This run uses the ASAP7 PDK with modified .lib files. The gates' delay, capacitance and power values were changed, so the results differ from those of the original ASAP7. The other PDK files (.lef, .gds, wire RC) are unchanged.

--- config.mk ---
export PLATFORM = asap7
export DESIGN_NAME = prio_encoder_pipe
export DESIGN_NICKNAME = d
export VERILOG_FILES = /design/src/rtl/prio_encoder_pipe.sv
export SDC_FILE = /design/constraint.sdc
export NUM_CORES = 1
export LEC_CHECK = 0
export BC_NLDM_LIB_FILES = /design/modified/asap7sc7p5t_AO_RVT_FF_nldm_211120.lib /design/modified/asap7sc7p5t_INVBUF_RVT_FF_nldm_220122.lib /design/modified/asap7sc7p5t_OA_RVT_FF_nldm_211120.lib /design/modified/asap7sc7p5t_SIMPLE_RVT_FF_nldm_211120.lib /design/modified/asap7sc7p5t_SEQ_RVT_FF_nldm_220123.lib
export BUFFER_PORTS_ARGS = -buffer_cell BUFx2_ASAP7_75t_R
export CORE_MARGIN = 2.5
export CORE_UTILIZATION = 29
export CORNER = BC
export DETAILED_ROUTE_END_ITERATION = 6
export SYNTH_ARGS = -nofsm -noshare
export SYNTH_HDL_FRONTEND = slang
export SYNTH_SLANG_ARGS = --single-unit
export TNS_END_PERCENT = 50
--- constraint.sdc ---
# times in ps, capacitances in fF
create_clock -name clk -period 110 [get_ports clk]
set_clock_uncertainty 5 [all_clocks]
set_input_delay 0 -clock clk [delete_from_list [all_inputs] [get_ports clk]]
set_output_delay 0 -clock clk [all_outputs]
set_load 2 [all_outputs]
--- src/rtl/prio_encoder_pipe.sv ---
// prio_encoder_pipe: registered N-to-$clog2(N) encoder with a valid/ready handshake.
// The modes are LSB-first priority, MSB-first priority and strict one-hot. The block
// reports hit and error flags, and keeps a saturating count of erroring beats.
// The output register is one beat deep. A new beat can be accepted in the same cycle
// that the held beat drains.
module prio_encoder_pipe #(
   parameter  int N         = 8,
   parameter  int MODE      = 0,
   parameter  int ERR_CNT_W = 8,
   localparam int W         = $clog2(N)
) (
   input  logic                 clk,
   input  logic                 rst_n,
   input  logic                 in_valid,
   output logic                 in_ready,
   input  logic [N-1:0]         in_vec,
   output logic                 out_valid,
   input  logic                 out_ready,
   output logic [W-1:0]         out_idx,
   output logic                 out_hit,
   output logic                 out_err,
   input  logic                 clr_err,
   output logic [ERR_CNT_W-1:0] err_count
);

   localparam int MODE_LSB    = 0;
   localparam int MODE_MSB    = 1;
   localparam int MODE_ONEHOT = 2;

   logic         accept;
   logic [W-1:0] enc_idx;
   logic         enc_hit;
   logic         enc_err;
   logic         one_hot;

   // The output register can take a new beat when it is empty or when it drains this cycle.
   assign in_ready = !out_valid || out_ready;
   assign accept   = in_valid && in_ready;

   // A vector is one-hot when it is nonzero and clearing its lowest set bit leaves zero.
   assign one_hot  = (in_vec != '0) && ((in_vec & (in_vec - N'(1))) == '0);

   // Combinational encoding of the presented vector for the selected mode.
   always_comb begin
      // NOTE: every output of this block gets a default before any branch, so no path
      // leaves a variable unassigned and no latch is inferred. Blocking '=' is correct
      // here: later loop iterations deliberately override earlier ones.
      enc_idx = '0;
      enc_hit = |in_vec;
      enc_err = 1'b0;
      case (MODE)
         MODE_MSB: begin
            // Ascending scan, so the last set bit found (the highest) wins.
            for (int i = 0; i < N; i++) begin
               if (in_vec[i]) enc_idx = W'(i);
            end
         end
         MODE_ONEHOT: begin
            if (one_hot) begin
               for (int i = 0; i < N; i++) begin
                  if (in_vec[i]) enc_idx = W'(i);
               end
            end else begin
               enc_err = 1'b1;
            end
         end
         default: begin
            // LSB-first. A descending scan means the lowest set bit wins.
            for (int i = N - 1; i >= 0; i--) begin
               if (in_vec[i]) enc_idx = W'(i);
            end
         end
      endcase
   end

   // Output register. It loads on accept, drains on out_ready, and holds while stalled.
   always_ff @(posedge clk) begin
      // NOTE: sequential state uses non-blocking '<=' only, so every register samples
      // the values from before the edge. Reset is synchronous: it is checked inside the
      // clocked block, and it discards any held beat.
      if (!rst_n) begin
         out_valid <= 1'b0;
         out_idx   <= '0;
         out_hit   <= 1'b0;
         out_err   <= 1'b0;
      end else if (accept) begin
         out_valid <= 1'b1;
         out_idx   <= enc_idx;
         out_hit   <= enc_hit;
         out_err   <= enc_err;
      end else if (out_ready) begin
         out_valid <= 1'b0;
      end
   end

   // Saturating error counter. A clear in the same cycle as an erroring accept leaves 1.
   always_ff @(posedge clk) begin
      if (!rst_n) begin
         err_count <= '0;
      end else if (clr_err) begin
         err_count <= (accept && enc_err) ? ERR_CNT_W'(1) : '0;
      end else if (accept && enc_err && (err_count != '1)) begin
         err_count <= err_count + ERR_CNT_W'(1);
      end
   end

endmodule

--- asap7_excerpts/config.mk ---
# Excerpt of asap7/config.mk
# A value set with ?= is a default, which the design's own settings replace.
export DONT_USE_CELLS          = *x1p*_ASAP7* *xp*_ASAP7*
export DONT_USE_CELLS          += SDF* ICG*
export PLACE_DENSITY ?= 0.60
export MIN_ROUTING_LAYER       ?= M2
export MIN_CLK_ROUTING_LAYER   ?= M4
export MAX_ROUTING_LAYER       ?= M7
--- asap7_excerpts/tech.lef ---
# Excerpt of asap7/lef/asap7_tech_1x_201209.lef
LAYER M2
  TYPE ROUTING ;
  DIRECTION HORIZONTAL ;
  WIDTH 0.018 ;
  PITCH 0.045 0.036 ;
END M2
LAYER M3
  TYPE ROUTING ;
  DIRECTION VERTICAL ;
  PITCH 0.036 ;
  WIDTH 0.018 ;
END M3
LAYER M4
  TYPE ROUTING ;
  DIRECTION HORIZONTAL ;
  PITCH 0.048 ;
  WIDTH 0.024 ;
END M4
LAYER M5
  TYPE ROUTING ;
  DIRECTION VERTICAL ;
  PITCH 0.048 ;
  WIDTH 0.024 ;
END M5
LAYER M6
  TYPE ROUTING ;
  DIRECTION HORIZONTAL ;
  PITCH 0.064 ;
  WIDTH 0.032 ;
END M6
LAYER M7
  TYPE ROUTING ;
  DIRECTION VERTICAL ;
  PITCH 0.064 ;
  WIDTH 0.032 ;
  TYPE ROUTING ;
  DIRECTION VERTICAL ;
END M7
# Excerpt of asap7/lef/asap7sc7p5t_28_R_1x_220121a.lef
SITE asap7sc7p5t
  CLASS CORE ;
  SIZE 0.054 BY 0.270 ;
END asap7sc7p5t
--- asap7_excerpts/setRC.tcl ---
# Excerpt of asap7/setRC.tcl
# kohm/um and fF/um, for estimates until the routed wires are extracted.
set_layer_rc -layer M2 -resistance 4.62311E-02 -capacitance 1.84542E-01
set_layer_rc -layer M3 -resistance 3.63251E-02 -capacitance 1.53955E-01
set_layer_rc -layer M4 -resistance 2.03083E-02 -capacitance 1.89434E-01
set_layer_rc -layer M5 -resistance 1.93005E-02 -capacitance 1.71593E-01
set_layer_rc -layer M6 -resistance 1.18619E-02 -capacitance 1.76146E-01
set_layer_rc -layer M7 -resistance 1.25311E-02 -capacitance 1.47030E-01
set_wire_rc -signal -resistance 3.23151E-02 -capacitance 1.73323E-01
set_wire_rc -clock -resistance 5.13971E-02 -capacitance 1.44549E-01
--- asap7_excerpts/modified/cells.lib ---
/* Modified .lib (not the original ASAP7 values) */
/* Excerpt of the modified library that the flow read. It holds, for a selection of cell families,
   the type with the most total area after synthesis of run 1. Some cells of the worst setup path
   after synthesis of run 1 are included. Delay tables are given for some arcs of that path, cut to
   the rows and columns near its slews and loads. Where several tables fit an arc's edges, the
   slowest sets its delay; tables that set no delay on this path are left out. Further tables are
   examples, with their first few index points only. All files have the units and conditions of the
   first. Everything else is left out. */
/* /design/modified/asap7sc7p5t_AO_RVT_FF_nldm_211120.lib (modified) */
library (asap7sc7p5t_AO_RVT_FF_nldm_211120) {
  delay_model : table_lookup;
  capacitive_load_unit (1,ff);
  leakage_power_unit : "1pW";
  time_unit : "1ps";
  voltage_unit : "1V";
  input_threshold_pct_fall : 50;
  input_threshold_pct_rise : 50;
  nom_voltage : 0.77;
  output_threshold_pct_fall : 50;
  output_threshold_pct_rise : 50;
  slew_lower_threshold_pct_fall : 10;
  slew_lower_threshold_pct_rise : 10;
  slew_upper_threshold_pct_fall : 90;
  slew_upper_threshold_pct_rise : 90;
  lu_table_template (delay_template_7x7_x1) {
    variable_1 : input_net_transition;
    variable_2 : total_output_net_capacitance;
  }
  cell (AO32x1_ASAP7_75t_R) {
    area : 0.11664;
    leakage_power () {
      value : 39.7142;
    }
    pin (Y) {
      direction : output;
      function : "(A1 * A2 * A3) + (B1 * B2)";
      timing () {
        related_pin : "B1";
        timing_sense : positive_unate;
        timing_type : combinational;
        when : "(A1 * A2 * !A3 * B2)";
        cell_rise (delay_template_7x7_x1) {
          index_1 ("5, 10");
          index_2 ("0.72, 1.44");
          values ( \
            "11.278, 13.1407", \
            "12.2765, 14.1353" \
          );
        }
      }
    }
    pin (A1) {
      direction : input;
      capacitance : 0.478102;
    }
    pin (A2) {
      direction : input;
      capacitance : 0.403974;
    }
    pin (A3) {
      direction : input;
      capacitance : 0.445005;
    }
    pin (B1) {
      direction : input;
      capacitance : 0.417882;
    }
    pin (B2) {
      direction : input;
      capacitance : 0.381057;
    }
  }
}
/* /design/modified/asap7sc7p5t_INVBUF_RVT_FF_nldm_220122.lib (modified) */
library (asap7sc7p5t_INVBUF_RVT_FF_nldm_211120) {
  lu_table_template (delay_template_7x7_x1) {
    variable_1 : input_net_transition;
    variable_2 : total_output_net_capacitance;
  }
  power_lut_template (power_template_7x7_x1) {
    variable_1 : input_transition_time;
    variable_2 : total_output_net_capacitance;
  }
  cell (BUFx2_ASAP7_75t_R) {
    area : 0.0729;
    leakage_power () {
      value : 40.8799;
    }
    pin (Y) {
      direction : output;
      function : "A";
      internal_power () {
        related_pin : "A";
        rise_power (power_template_7x7_x1) {
          index_1 ("5, 10");
          index_2 ("1.44, 2.88");
          values ( \
            "0.191511, 0.200251", \
            "0.185779, 0.193389" \
          );
        }
      }
    }
    pin (A) {
      direction : input;
      capacitance : 0.600124;
    }
  }
  cell (BUFx3_ASAP7_75t_R) {
    area : 0.08748;
    pin (Y) {
      direction : output;
      function : "A";
      timing () {
        related_pin : "A";
        timing_sense : positive_unate;
        timing_type : combinational;
        cell_rise (delay_template_7x7_x1) {
          index_1 ("5, 10");
          index_2 ("1.44, 2.88");
          values ( \
            "8.23536, 9.4222", \
            "9.32074, 10.4921" \
          );
        }
      }
    }
    pin (A) {
      direction : input;
      capacitance : 0.721254;
    }
  }
  cell (INVx1_ASAP7_75t_R) {
    area : 0.04374;
    leakage_power () {
      value : 14.025;
    }
    pin (Y) {
      direction : output;
      function : "!A";
      internal_power () {
        related_pin : "A";
        rise_power (power_template_7x7_x1) {
          index_1 ("5, 10, 20");
          index_2 ("0.72, 1.44");
          values ( \
            "0.195142, 0.200979", \
            "0.187889, 0.191401", \
            "0.190422, 0.191795" \
          );
        }
      }
    }
    pin (A) {
      direction : input;
      capacitance : 0.676879;
    }
  }
  cell (INVx3_ASAP7_75t_R) {
    area : 0.0729;
    pin (Y) {
      direction : output;
      function : "!A";
      timing () {
        related_pin : "A";
        timing_sense : negative_unate;
        timing_type : combinational;
        cell_rise (delay_template_7x7_x1) {
          index_1 ("5, 10, 20");
          index_2 ("2.88, 5.76");
          values ( \
            "6.21618, 9.06281", \
            "7.9683, 10.9487", \
            "10.4178, 14.3274" \
          );
        }
      }
    }
    pin (A) {
      direction : input;
      capacitance : 1.93986;
    }
  }
}
/* /design/modified/asap7sc7p5t_OA_RVT_FF_nldm_211120.lib (modified) */
library (asap7sc7p5t_OA_RVT_FF_nldm_211120) {
  lu_table_template (delay_template_7x7_x1) {
    variable_1 : input_net_transition;
    variable_2 : total_output_net_capacitance;
  }
  cell (OA211x2_ASAP7_75t_R) {
    area : 0.11664;
    leakage_power () {
      value : 46.1454;
    }
    pin (Y) {
      direction : output;
      function : "(A1 * B * C) + (A2 * B * C)";
      timing () {
        related_pin : "A1";
        timing_sense : positive_unate;
        timing_type : combinational;
        cell_rise (delay_template_7x7_x1) {
          index_1 ("5, 10");
          index_2 ("1.44, 2.88");
          values ( \
            "14.5193, 16.6826", \
            "15.584, 17.6756" \
          );
        }
      }
    }
    pin (A1) {
      direction : input;
      capacitance : 0.535754;
    }
    pin (A2) {
      direction : input;
      capacitance : 0.564715;
    }
    pin (B) {
      direction : input;
      capacitance : 0.432647;
    }
    pin (C) {
      direction : input;
      capacitance : 0.442788;
    }
  }
}
/* /design/modified/asap7sc7p5t_SIMPLE_RVT_FF_nldm_211120.lib (modified) */
library (asap7sc7p5t_SIMPLE_RVT_FF_nldm_250407) {
  lu_table_template (delay_template_7x7) {
    variable_1 : input_net_transition;
    variable_2 : total_output_net_capacitance;
  }
  cell (AND2x2_ASAP7_75t_R) {
    area : 0.08748;
    pin (Y) {
      direction : output;
      function : "(A * B)";
      timing () {
        related_pin : "B";
        timing_sense : positive_unate;
        timing_type : combinational;
        cell_rise (delay_template_7x7) {
          index_1 ("5, 10, 20");
          index_2 ("1.44, 2.88");
          values ( \
            "10.3323, 12.1154", \
            "11.3653, 13.1406", \
            "13.2585, 15.033" \
          );
        }
      }
    }
    pin (A) {
      direction : input;
      capacitance : 0.480698;
    }
    pin (B) {
      direction : input;
      capacitance : 0.490459;
    }
  }
  cell (AND4x1_ASAP7_75t_R) {
    area : 0.10206;
    cell_leakage_power : 36.5094;
    leakage_power () {
      value : 36.5094;
    }
    pin (Y) {
      direction : output;
      function : "(A * B * C * D)";
    }
    pin (A) {
      direction : input;
      capacitance : 0.558952;
    }
    pin (B) {
      direction : input;
      capacitance : 0.52178;
    }
    pin (C) {
      direction : input;
      capacitance : 0.520294;
    }
    pin (D) {
      direction : input;
      capacitance : 0.535548;
    }
  }
  cell (NAND2x2_ASAP7_75t_R) {
    area : 0.1458;
    cell_leakage_power : 70.1026;
    leakage_power () {
      value : 70.1026;
    }
    pin (Y) {
      direction : output;
      function : "(!A) + (!B)";
      timing () {
        related_pin : "A";
        timing_sense : negative_unate;
        timing_type : combinational;
        cell_rise (delay_template_7x7) {
          index_1 ("5, 10");
          index_2 ("1.44, 2.88, 5.76");
          values ( \
            "7.31712, 9.23388, 12.9545", \
            "8.88119, 10.8096, 14.5539" \
          );
        }
      }
    }
    pin (A) {
      direction : input;
      capacitance : 2.47693;
    }
    pin (B) {
      direction : input;
      capacitance : 2.62168;
    }
  }
  cell (NOR2x2_ASAP7_75t_R) {
    area : 0.1458;
    cell_leakage_power : 60.5539;
    leakage_power () {
      value : 60.5539;
    }
    pin (Y) {
      direction : output;
      function : "(!A * !B)";
      timing () {
        related_pin : "A";
        timing_sense : negative_unate;
        timing_type : combinational;
        cell_fall (delay_template_7x7) {
          index_1 ("20, 40");
          index_2 ("1.44, 2.88");
          values ( \
            "6.64367, 8.0724", \
            "8.54205, 10.4213" \
          );
        }
      }
    }
    pin (A) {
      direction : input;
      capacitance : 2.57214;
    }
    pin (B) {
      direction : input;
      capacitance : 2.71643;
    }
  }
  cell (OR4x1_ASAP7_75t_R) {
    area : 0.10206;
    cell_leakage_power : 39.6083;
    leakage_power () {
      value : 39.6083;
    }
    pin (Y) {
      direction : output;
      function : "(A) + (B) + (C) + (D)";
      timing () {
        related_pin : "A";
        timing_sense : positive_unate;
        timing_type : combinational;
        cell_rise (delay_template_7x7) {
          index_1 ("5, 10, 20");
          index_2 ("0.72, 1.44, 2.88");
          values ( \
            "10.1698, 12.2696, 16.2076", \
            "11.6229, 13.7252, 17.6747", \
            "13.6259, 15.7701, 19.7533" \
          );
        }
      }
    }
    pin (A) {
      direction : input;
      capacitance : 0.643791;
    }
    pin (B) {
      direction : input;
      capacitance : 0.601372;
    }
    pin (C) {
      direction : input;
      capacitance : 0.600087;
    }
    pin (D) {
      direction : input;
      capacitance : 0.617834;
    }
  }
  cell (TIELOx1_ASAP7_75t_R) {
    area : 0.04374;
    cell_leakage_power : 0.901114;
    leakage_power () {
      value : 0.901114;
    }
    pin (L) {
      direction : output;
      function : "0";
    }
  }
}
/* /design/modified/asap7sc7p5t_SEQ_RVT_FF_nldm_220123.lib (modified) */
library (asap7sc7p5t_SEQ_RVT_FF_nldm_220123) {
  lu_table_template (delay_template_7x7) {
    variable_1 : input_net_transition;
    variable_2 : total_output_net_capacitance;
  }
  power_lut_template (passive_power_template_7x1) {
    variable_1 : input_transition_time;
  }
  cell (DFFHQNx1_ASAP7_75t_R) {
    area : 0.2916;
    leakage_power () {
      value : 67.8141;
    }
    pin (QN) {
      direction : output;
      function : "IQN";
      timing () {
        related_pin : "CLK";
        timing_sense : non_unate;
        timing_type : rising_edge;
        cell_rise (delay_template_7x7) {
          index_1 ("5, 10");
          index_2 ("2.88, 5.76");
          values ( \
            "36.5783, 44.4186", \
            "37.9021, 45.76" \
          );
        }
      }
    }
    pin (CLK) {
      direction : input;
      capacitance : 0.589871;
      internal_power () {
        when : "(!D * !QN)";
        fall_power (passive_power_template_7x1) {
          index_1 ("5, 10, 20");
          values ( \
            "0.686142, 0.680603, 0.675674" \
          );
        }
      }
    }
    pin (D) {
      direction : input;
      capacitance : 0.702125;
    }
    ff (IQN,IQNN) {
      clocked_on : "CLK";
      next_state : "!D";
    }
  }
}
(results with the modified .lib)
# Word-level counts from Yosys, hierarchy flattened

Index checks and enable logic that the tools add are counted.

Bits in registers: 5
Latch bits: 0
Bits in writable memories: 0
ROM bits: 0
Bits of input ports: 13
Output and inout port bits: 15
Logic and storage cells: 18
Memories: 0

Add/sub/neg operators: 0
$mul: 0
Divide/modulo/power cells: 0
Order comparisons: 0
Equal/unequal tests: 0
Shift operators: 0
Mux-type cells: 10
Bitwise operators: 0
Reductions and logical operators: 5

Operators by type and width:

| kind              | number |
|---|---|
| $mux 3            | 8 |
| $reduce_or 8->1   | 1 |
| $mux 1            | 2 |
| $reduce_bool 2->1 | 1 |
| $logic_and 1x1->1 | 1 |
| $logic_not 1->1   | 1 |
| $logic_or 1x1->1  | 1 |

# Longest topological paths before layout

Gate-level depths: netlist of run 1.

Depth after elaboration: 8
Gate-level depth with buffers: 6
Mapped depth without buffers: 5

# Least setup slack after synthesis of run 1

No wires, ideal clock.

Kind: register to register
Start: register out_valid
End: register out_idx[1]
Library setup time: 12.7 ps
Arrival time: 101.2 ps
Data required time: 92.3 ps
Path slack: -8.9 ps
Stages on the path, launching flop included: 7
Path buffers: 1
Path through: DFFHQNx1 > NOR2x2 > INVx3 > AND2x2 > AND4x1 > AO32x1 > BUFx3

Longest elaborated chain between the ends: 3

Ends and longest elaborated chain:

| item                     | line | source |
|---|---|---|
| start: declaration       | 17   | `output logic out_valid,` |
| start signal: assignment | 82   | `out_valid <= 1'b0;` |
| start signal: assignment | 87   | `out_valid <= 1'b1;` |
| start signal: assignment | 92   | `out_valid <= 1'b0;` |
| $logic_not 1->1          | 37   | `assign in_ready = !out_valid \|\| out_ready;` |
| $logic_or 1x1->1         | 37   |  |
| via in_ready             | 15   | `output logic in_ready,` |
| $logic_and 1x1->1        | 38   | `assign accept = in_valid && in_ready;` |
| end signal: assignment   | 88   | `out_idx <= enc_idx;` |
| end: declaration         | 19   | `output logic [W-1:0] out_idx,` |

The timed path passes the listed nets, and every way through them passes these cells.
A chain may end at the register's enable or synchronous reset.

# Worst setup path after layout of run 1

Start: register out_valid
End: register out_hit

Longest elaborated chain between the ends: 3

Ends and longest elaborated chain:

| item                   | line | source |
|---|---|---|
| $logic_not 1->1        | 37   |  |
| $logic_or 1x1->1       | 37   |  |
| $logic_and 1x1->1      | 38   |  |
| end signal: assignment | 89   | `out_hit <= enc_hit;` |
| end: declaration       | 20   | `output logic out_hit,` |

Every way passes these cells.

# Cells and area after synthesis of run 1, for the excerpt's cell types

Instances and area:

| cell type       | number | area (sq um) |
|---|---|---|
| DFFHQNx1        | 5      | 1.458 |
| BUFx2           | 10     | 0.729 |
| INVx1           | 12     | 0.525 |
| OA211x2         | 3      | 0.350 |
| AO32x1          | 2      | 0.233 |
| AND4x1          | 2      | 0.204 |
| OR4x1           | 2      | 0.204 |
| NAND2x2         | 1      | 0.146 |
| NOR2x2          | 1      | 0.146 |
| AND2x2          | 1      | 0.087 |
| BUFx3           | 1      | 0.087 |
| INVx3           | 1      | 0.073 |
| TIELOx1         | 1      | 0.044 |
| other types (6) | 8      | 0.744 |
| total           | 50     | 5.030 |

# Slew, load and delay along the worst setup path after synthesis of run 1

No wires, ideal clock.

Kind: register to register
Clock arrival at the launching flip-flop: 0.0 ps

Arc by arc:

| cell type | pins      | edges        | input transition (ps) | fanout | load capacitance (fF) | cell delay (ps) | arrival at the output (ps) |
|---|---|---|---|---|---|---|---|
| DFFHQNx1  | CLK -> QN | rise -> rise | 0.0                   | 2      | 3.16                  | 36.0            | 36.0 |
| NOR2x2    | A -> Y    | rise -> fall | 23.6                  | 2      | 2.58                  | 8.2             | 44.2 |
| INVx3     | A -> Y    | fall -> rise | 9.0                   | 3      | 5.11                  | 9.9             | 54.1 |
| AND2x2    | B -> Y    | rise -> rise | 13.7                  | 4      | 2.17                  | 13.0            | 67.1 |
| AND4x1    | D -> Y    | rise -> rise | 7.6                   | 1      | 0.42                  | 14.6            | 81.7 |
| AO32x1    | B1 -> Y   | rise -> rise | 6.1                   | 1      | 0.72                  | 11.5            | 93.2 |
| BUFx3     | A -> Y    | rise -> rise | 6.6                   | 1      | 0.70                  | 8.0             | 101.2 |

Arrival time: 101.2 ps
Data required time: 92.3 ps
Path slack: -8.9 ps

(results with the modified .lib)
==> impl_metrics.toml, run 1 <==
[finish]
nFillCells = 98
diodes = 0
drive_gt1_share_pct = 50.6
finalNonFillerCells = 105
final_area_um2 = 7.65
fin_nets = 91
area_growth_pct = 52.2

[yosys]
avgSynthCellArea_um2 = 0.101
synth.most_common_cell = "INVx1"
syn_inst = 50
yosysTopAreaCell = "DFFHQNx1"
synthTopCellsByCount = "12 x INVx1, 10 x BUFx2, 5 x DFFHQNx1"
synth_top_area_share_pct = 29.0
yosysUniqueCellTypes = 19
yosys_warnings = 1
synthTopCellsByArea = "DFFHQNx1 29%, BUFx2 14%, INVx1 10%, OA211x2 7.0%, AO32x1 4.6%"
synthFlopType = "DFFHQNx1"
synthArstFlopShare_pct = 0
ys_seq_area_share_pct = 29.0
ys_ff_latch = 5
synth.cell_area_um2 = 5.03

[placed_design]
postPlaceCellArea_um2 = 6.78
dpl.cell_count = 93
hpwl_um = 133
gp_congestion = 0.459
place_ws_ps = -0.599
portBuffers = 17

[timing]
period_needed_ps = 110
max_freq_mhz = 9090
setup_viol = 0
worst_pin_slew_ps = 26.9
finalCritPeriodShare_pct = 100
rsz0062_at_grt = "yes"
layout_setup_ws_ps = 0.0378
finalHoldViolations = 0
slew_viol_final = 0
slew_headroom_pct = 91.6
fin_hold_ws_ps = 1.75

[floorplanning]
die_x_um = 9.16
initial_core_util_pct = 32.4
num_rows = 14
io_pins = 28
coreArea_um2 = 15.5
fp.dieH_um = 9.16
dieArea_um2 = 84.0

[pwr]
leakagePower_nw = 2.02
pwr-share-comb_pct = 27.2
pwr-share-seq_pct = 36.0
power_switching_mw = 0.0610
p_int_mw = 0.135
vdd_drop_max_uv = 4660
total_power_mw = 0.196
clkPwrFrac_pct = 36.7
powerDensity_nw_per_um2 = 25700
switching_share_pct = 31.1

[route]
vias = 452
postRouteAntennaNets = 0
first_pass_iters = 2
drt-initial-drc-count = 10
wl_per_cell_um = 1.40
drc_errors = 0
totalWireLength_um = 147
vias_per_cell = 4.30

[worst_setup_path]
max_stage_delay_ps = 39
path_max_fanout = 3
cp-end-kind = "register"
slowest_stage = "DFFHQNx1"
worstPathCellList = "NOR2x2 > INVx4 > NAND2x2 > OR3x1 > OA211x2"
path_class = "register to register"
crit_required_ps = 120
arrival_ps = 120
startpoint_type = "register"

[clock_network]
cts_resized = 0
post-cts-setup-buffers = 0
cts_sinks = 5
cts-buffers-inserted = 3
clockRootBuffer = "BUFx2"
clockBufferDepth = 2
cts_tree = "built"
clk_pin_slew_ps = 7
clock_latency_ps = 19
h-tree-depth = 1

[grt]
overflow = 0
grt_start_max_net_pins = 7
grt_usage_pct = 2.11
grt_pass1_vias = 469
grt_pass1_wl_um = 211

[run]
maxCapViolations = 0

[min_path]
hp-class = "input port to register"

[status]
outcome = "finished clean"
[cell usage in the layout (no fill, tap or decap), drive strengths merged]
cell,n
OAI21,1
AND3,2
OR2,1
AO32,2
AND2,1
DFFHQN,5
OR4,2
OA211,3
TIELO,9
NAND2,1
INV,13
BUF,30
AO21,1
OA21,1
NOR2,1
AND4,2
OR3,2
[worst max-delay path, delay by kind of cell (launching register included)]
kind                   cells  cell delay, ps
buffers and inverters      1               8
flip-flops                 1              39
AND/OR/NAND/NOR            3              34
AO/OA/AOI/OAI              1              19
[kinds of logic after synthesis]
family / synth area share [%]
buffers and inverters: 28.1
other: 0.870
flip-flops: 29.0
AND/OR/NAND/NOR: 24.3
AO/OA/AOI/OAI: 17.7
[area by class of cell]
cell class,instances,area (µm²),area share [%]
Clock buffer,4,0.292,3.81
Inverter,13,0.612,8.00
Multi-Input combinational cell,20,2.17,28.4
Sequential cell,5,1.46,19.0
Tap cell,28,0.816,10.7
Tie cell,9,0.394,5.14
Timing Repair Buffer,26,1.91,25.0
[routing by layer]
layer / track usage [%] / share of wire (%) / wire length [µm]
M2: 2.62 / 30 / 44
M3: 3.52 / 40 / 59
M4: 2.79 / 18 / 26
M5: 1.77 / 12 / 17
M6: 0 / 0 / 0
M7: 0 / 0 / 0
[metrics by stage]
step	setup TNS, ps	utilization [%]
after floorplan	-6.31	-
after global placement	-0.877	43.7
after detailed placement	-1.11	43.7
after CTS	-0.169	49.3
after global routing	-1.77	49.3
final	0	49.3
[power groups by stage]
stage	sequential [mW]	combinational [mW]	clock (mW)
6_report	0.0707	0.0535	0.0722
5_1_grt	0.0707	0.0567	0.0758
4_1_cts	0.0707	0.0535	0.0732
3_5_place_dp	0.0718	0.0476	0
3_3_place_gp	0.0719	0.0473	0
2_1_floorplan	0.0717	0.0353	0
[state kept, by name, indices dropped and copies added (netlist names)]
register / cells
out_hit: 1
out_idx: 3
out_valid: 1
[worst paths after layout]
kind / end / depth (start not counted) / from / slack (ps)
min: out_valid / 4 / out_ready / 2
max reg2reg: out_hit / 5 / out_valid / 0.04
max: out_hit / 5 / out_valid / 0.04
min reg2reg: out_idx[1] / 2 / out_idx[1] / 33
[repair_timing]
item | in CTS | in global routing
hold buffers | 8 | 0
endpoints found under the setup margin | 1 | 1
hold endpoints to repair | 4 | 0
(Power assumes the default switching activity.)
==> inputs of run 2 (changes only) <==
Settings changed: MAX_ROUTING_LAYER from default to M5.
(results with the modified .lib)
==> impl_metrics.toml, run 2 (synthesized netlist as in run 1, its figures left out) <==
[finish]
largest_reg_flops = 3
area_growth_pct = 52.2
layout_commonest_cell = "BUFx2"
final_cell_mix = "29 x BUFx2, 12 x INVx1, 9 x TIELOx1, 5 x DFFHQNx1, 3 x OA211x2"
fin_nets = 91
regMostFlops = "out_idx"
multi_input_area_um2 = 2.17
finalNonFillerCells = 105
top_regs = "out_idx (3), out_hit (1), out_valid (1)"
diodes = 0
nFillCells = 98
final-seq-area_um2 = 1.46
drive_gt1_share_pct = 50.6

[floorplanning]
dieArea_um2 = 84.0
initial_core_util_pct = 32.4
fp.dieH_um = 9.16
num_rows = 14
io_pins = 28
die_x_um = 9.16
coreArea_um2 = 15.5

[worst_setup_path]
slowest_stage = "DFFHQNx1"
arrival_ps = 120
cp-end-kind = "register"
r2r-end = "out_hit"
path_class = "register to register"
worstPathCellList = "NOR2x2 > INVx4 > NAND2x2 > OR3x1 > OA211x2"
path_max_fanout = 3
r2r_slack_ps = -0.3
crit_required_ps = 120
r2r_start = "out_valid"
startpoint_type = "register"
max_stage_delay_ps = 39
reg2reg_depth = 5

[pwr]
clkPwrFrac_pct = 36.7
pwr-share-comb_pct = 27.3
leakagePower_nw = 2.02
vdd_drop_max_uv = 4660
switching_share_pct = 31.1
p_int_mw = 0.135
powerDensity_nw_per_um2 = 25700
pwr-share-seq_pct = 36.0
power_switching_mw = 0.0610

[min_path]
hold_path_depth = 4
hold_path_startpoint = "out_ready"
min_to = "out_valid"
hp-class = "input port to register"

[grt]
grt_pass1_wl_um = 213
overflow = 0
grt_start_max_net_pins = 7
grt_pass1_vias = 461
grt_usage_pct = 2.74

[timing]
worst_pin_slew_ps = 26.9
layout_setup_ws_ps = -0.317
rsz0062_at_grt = "yes"
finalCritPeriodShare_pct = 100
slew_viol_final = 0
setup_viol = 1
finalHoldViolations = 0
slew_headroom_pct = 91.6
max_freq_mhz = 9060
tns_ps = -0.317
period_needed_ps = 110

[route]
drc_errors = 0
vias_per_cell = 4.37
totalWireLength_um = 149
m4_wirelength_um = 27
drt-initial-drc-count = 10
first_pass_iters = 2
wl_per_cell_um = 1.42
routed-wl-m3_um = 59
wl_m2_um = 43
postRouteAntennaNets = 0
vias = 459

[status]
outcome = "finished, violations left"
violations = "setup timing"

[clock_network]
post-cts-setup-buffers = 0
clk_pin_slew_ps = 7
clockRootBuffer = "BUFx2"
clockBufferDepth = 2
h-tree-depth = 1
clock_latency_ps = 18
cts_sinks = 5
cts-buffers-inserted = 3
cts_tree = "built"

[placed_design]
gp_congestion = 0.492
dpl.cell_count = 93
portBuffers = 17
hpwl_um = 133

[run]
maxCapViolations = 0
run 2: cell counts in the layout (fill, tap and decap cells not counted):
No cell type changed its count.
run 2: what timing repair did:
item                                   4_1_cts  5_1_grt
hold buffers                                 8        0
endpoints found under the hold margin        4        0
setup endpoints to repair                    1        1
gates resized for setup                      0        0
run 2: worst max-delay path: cells and delay by family (launching register included):
family | cells | cell delay (ps)
buffers and inverters | 1 | 8
DFF | 1 | 39
AOI/OAI and AO/OA | 1 | 19
and+or+nand+nor | 3 | 34
run 2: area by class of cell:
cell class / count / area share [%]
Multi-Input combinational cell: 20 / 28.4
Clock buffer: 4 / 3.81
Tap cell: 28 / 10.7
Tie cell: 9 / 5.14
Inverter: 13 / 8.00
Sequential cell: 5 / 19.0
Timing Repair Buffer: 26 / 25.0
run 2: power groups by stage:
stage	clock network [mW]	logic [mW]	registers (mW)
CTS	0.0732	0.0535	0.0707
detailed placement	0	0.0476	0.0718
floorplan	0	0.0353	0.0717
finish	0.0721	0.0535	0.0707
global route	0.0758	0.0567	0.0707
global placement	0	0.0473	0.0719
run 2: worst max path at each step:
stage / depth (start not counted) / from / endpoint
2_1_floorplan: 6 / out_valid / out_idx[1]
3_3_place_gp: 5 / out_valid / out_idx[2]
3_5_place_dp: 5 / out_valid / out_hit
4_1_cts: 5 / out_valid / out_hit
5_1_grt: 5 / out_valid / out_hit
6_report: 5 / out_valid / out_hit
run 2: per-stage QoR:
step	util, %	total power [mW]	worst slack, ps	hold WS (ps)	area [µm²]
after CTS	49.3	0.197	-0.214	1.50	7.65
after global routing	49.3	0.203	-1.77	1.23	7.65
final	49.3	0.196	-0.317	1.77	7.65
after global placement	43.7	0.119	-0.910	7.81	6.78
after detailed placement	43.7	0.119	-0.644	7.94	6.78
after floorplan	-	0.107	-3.59	-5.79	5.45
run 2: layer usage:
metal,part of all wire [%],vias up,GRT usage [%]
M1,-,196,-
M2,29,216,2.58
M3,40,31,3.48
M4,18,16,2.84
M5,12,0,1.81
M6,0,0,-
M7,0,-,-
==> inputs of run 3 (changes only) <==
Settings changed: ABC_AREA from default to 1.
(results with the modified .lib)
==> impl_metrics.toml, run 3 <==
[status]
outcome = "finished clean"

[yosys]
yosysTopAreaCell = "DFFHQNx1"
synthFlopType = "DFFHQNx1"
synth.most_common_cell = "INVx1"
synthTopCellsByCount = "13 x INVx1, 9 x BUFx2, 5 x DFFHQNx1, 5 x NOR2x1, 4 x AO21x1"
avgSynthCellArea_um2 = 0.103
ys_seq_area_share_pct = 27.3
ys_ff_latch = 5
synth.cell_area_um2 = 5.34
synth_top_area_share_pct = 27.3
synthArstFlopShare_pct = 0
yosysUniqueCellTypes = 17
yosys_warnings = 1
syn_inst = 52
synthTopCellsByArea = "DFFHQNx1 27%, BUFx2 12%, INVx1 11%, NOR2x1 8.2%, AO21x1 6.6%"

[pwr]
total_power_mw = 0.211
powerDensity_nw_per_um2 = 25400
leakagePower_nw = 1.92
vdd_drop_max_uv = 5500

[finish]
diodes = 0
area_growth_pct = 55.7
layout_commonest_cell = "BUFx2"
fin_nets = 98
finish.utilization_pct = 48.7
drive_gt1_share_pct = 45.2
final_area_um2 = 8.31
top_regs = "out_idx (3), out_hit (1), out_valid (1)"
finalNonFillerCells = 114
regMostFlops = "out_idx"
final_cell_mix = "33 x BUFx2, 13 x INVx1, 9 x TIELOx1, 5 x NOR2x1, 5 x DFFHQNx1"
largest_reg_flops = 3

[timing]
slew_headroom_pct = 91.6
rsz0062_at_grt = "no"
fin_hold_ws_ps = 0.320
layout_setup_ws_ps = 3.46
max_freq_mhz = 9390
finalCritPeriodShare_pct = 96.9
worst_pin_slew_ps = 27.0
slew_viol_final = 0
period_needed_ps = 107
setup_viol = 0
finalHoldViolations = 0
tns_ps = 0

[placed_design]
dpl.cell_count = 98
postPlaceCellArea_um2 = 7.14
portBuffers = 17
hpwl_um = 124
place_ws_ps = 6.61
gp_congestion = 0.482

[worst_setup_path]
startpoint_type = "register"
path_class = "register to register"
reg2reg_depth = 6
cp-end-kind = "register"
arrival_ps = 112
crit_required_ps = 115
r2r_slack_ps = 3
path_max_fanout = 6
r2r_start = "out_valid"
r2r-end = "out_idx[0]"

[grt]
grt_pass1_vias = 481
grt_pass1_wl_um = 214
overflow = 0
grt_usage_pct = 2.70
grt_start_max_net_pins = 7

[clock_network]
ctsHoldBuffers = 12
post-cts-setup-buffers = 0
clk_pin_slew_ps = 7
clock_latency_ps = 18
cts-buffers-inserted = 3
clockRootBuffer = "BUFx2"
cts_tree = "built"
clockBufferDepth = 2
cts_sinks = 5
cts_resized = 0
h-tree-depth = 1

[floorplanning]
num_rows = 15
fp.dieH_um = 9.29
coreArea_um2 = 17.1
initial_core_util_pct = 31.3
die_x_um = 9.29
dieArea_um2 = 86.3
io_pins = 28

[min_path]
hold_path_startpoint = "in_vec[4]"
hp-class = "input port to register"
min_to = "out_hit"
hold_path_depth = 5

[route]
postRouteAntennaNets = 0
totalWireLength_um = 138
drt-initial-drc-count = 4
vias_per_cell = 3.87
wl_per_cell_um = 1.21
first_pass_iters = 3
drc_errors = 0
vias = 441

[run]
maxCapViolations = 0
-- run 3: cell types whose count changed after synthesis, moves of 2 or more --
cell	before	now
AND4x1	2	0
AO21x1	1	4
AO32x1	2	0
AOI21x1	0	3
NOR2x1	0	5
OA211x2	3	0
OAI21x1	1	3
OR3x1	2	0
OR4x1	2	0
-- run 3: worst max path at each step --
stage          slack (ps)          to      start
2_1_floorplan           8  out_idx[2]  out_valid
5_1_grt               0.4  out_idx[0]  out_valid
4_1_cts                 3  out_idx[0]  out_valid
6_report                3  out_idx[0]  out_valid
3_3_place_gp            7  out_idx[2]  out_valid
3_5_place_dp            7  out_idx[2]  out_valid
-- run 3: critical path, cell delays in order (launching register included) --
cell      delay [ps]
DFFHQNx1          37
NOR2x2             8
INVx4              7
NAND2x2           12
INVx1             13
AOI21x1            6
BUFx2              9
-- run 3: routing by layer --
layer	up-vias	global-route usage [%]	wire length (µm)
M7	-	-	0
M6	0	-	0
M5	0	1.12	7
M4	11	3.33	42
M3	31	3.26	47
M2	196	2.85	41
M1	203	-	-
-- run 3: kinds of logic after synthesis --
kind of cell | after synthesis | share of synthesized area, %
buffers and inverters | 23 | 24.6
AO/OA/AOI/OAI | 12 | 25.4
AND/OR/NAND/NOR | 11 | 21.9
flip-flops | 5 | 27.3
other | 1 | 0.820
-- run 3: area by class of cell --
cell class,instances,area (µm²)
Multi-Input combinational cell,23,2.52
Tie cell,9,0.394
Tap cell,30,0.875
Inverter,14,0.656
Fill cell,122,8.75
Timing Repair Buffer,29,2.11
Sequential cell,5,1.46
Clock buffer,4,0.292
-- run 3: report_power, final --
group	total, mW	leakage (nW)	switching (mW)	internal [mW]
logic	0.0664	1.48	0.0363	0.0301
registers	0.0735	0.360	0.00311	0.0704
clock network	0.0710	0.0818	0.0302	0.0408
total	0.211	1.92	0.0696	0.141
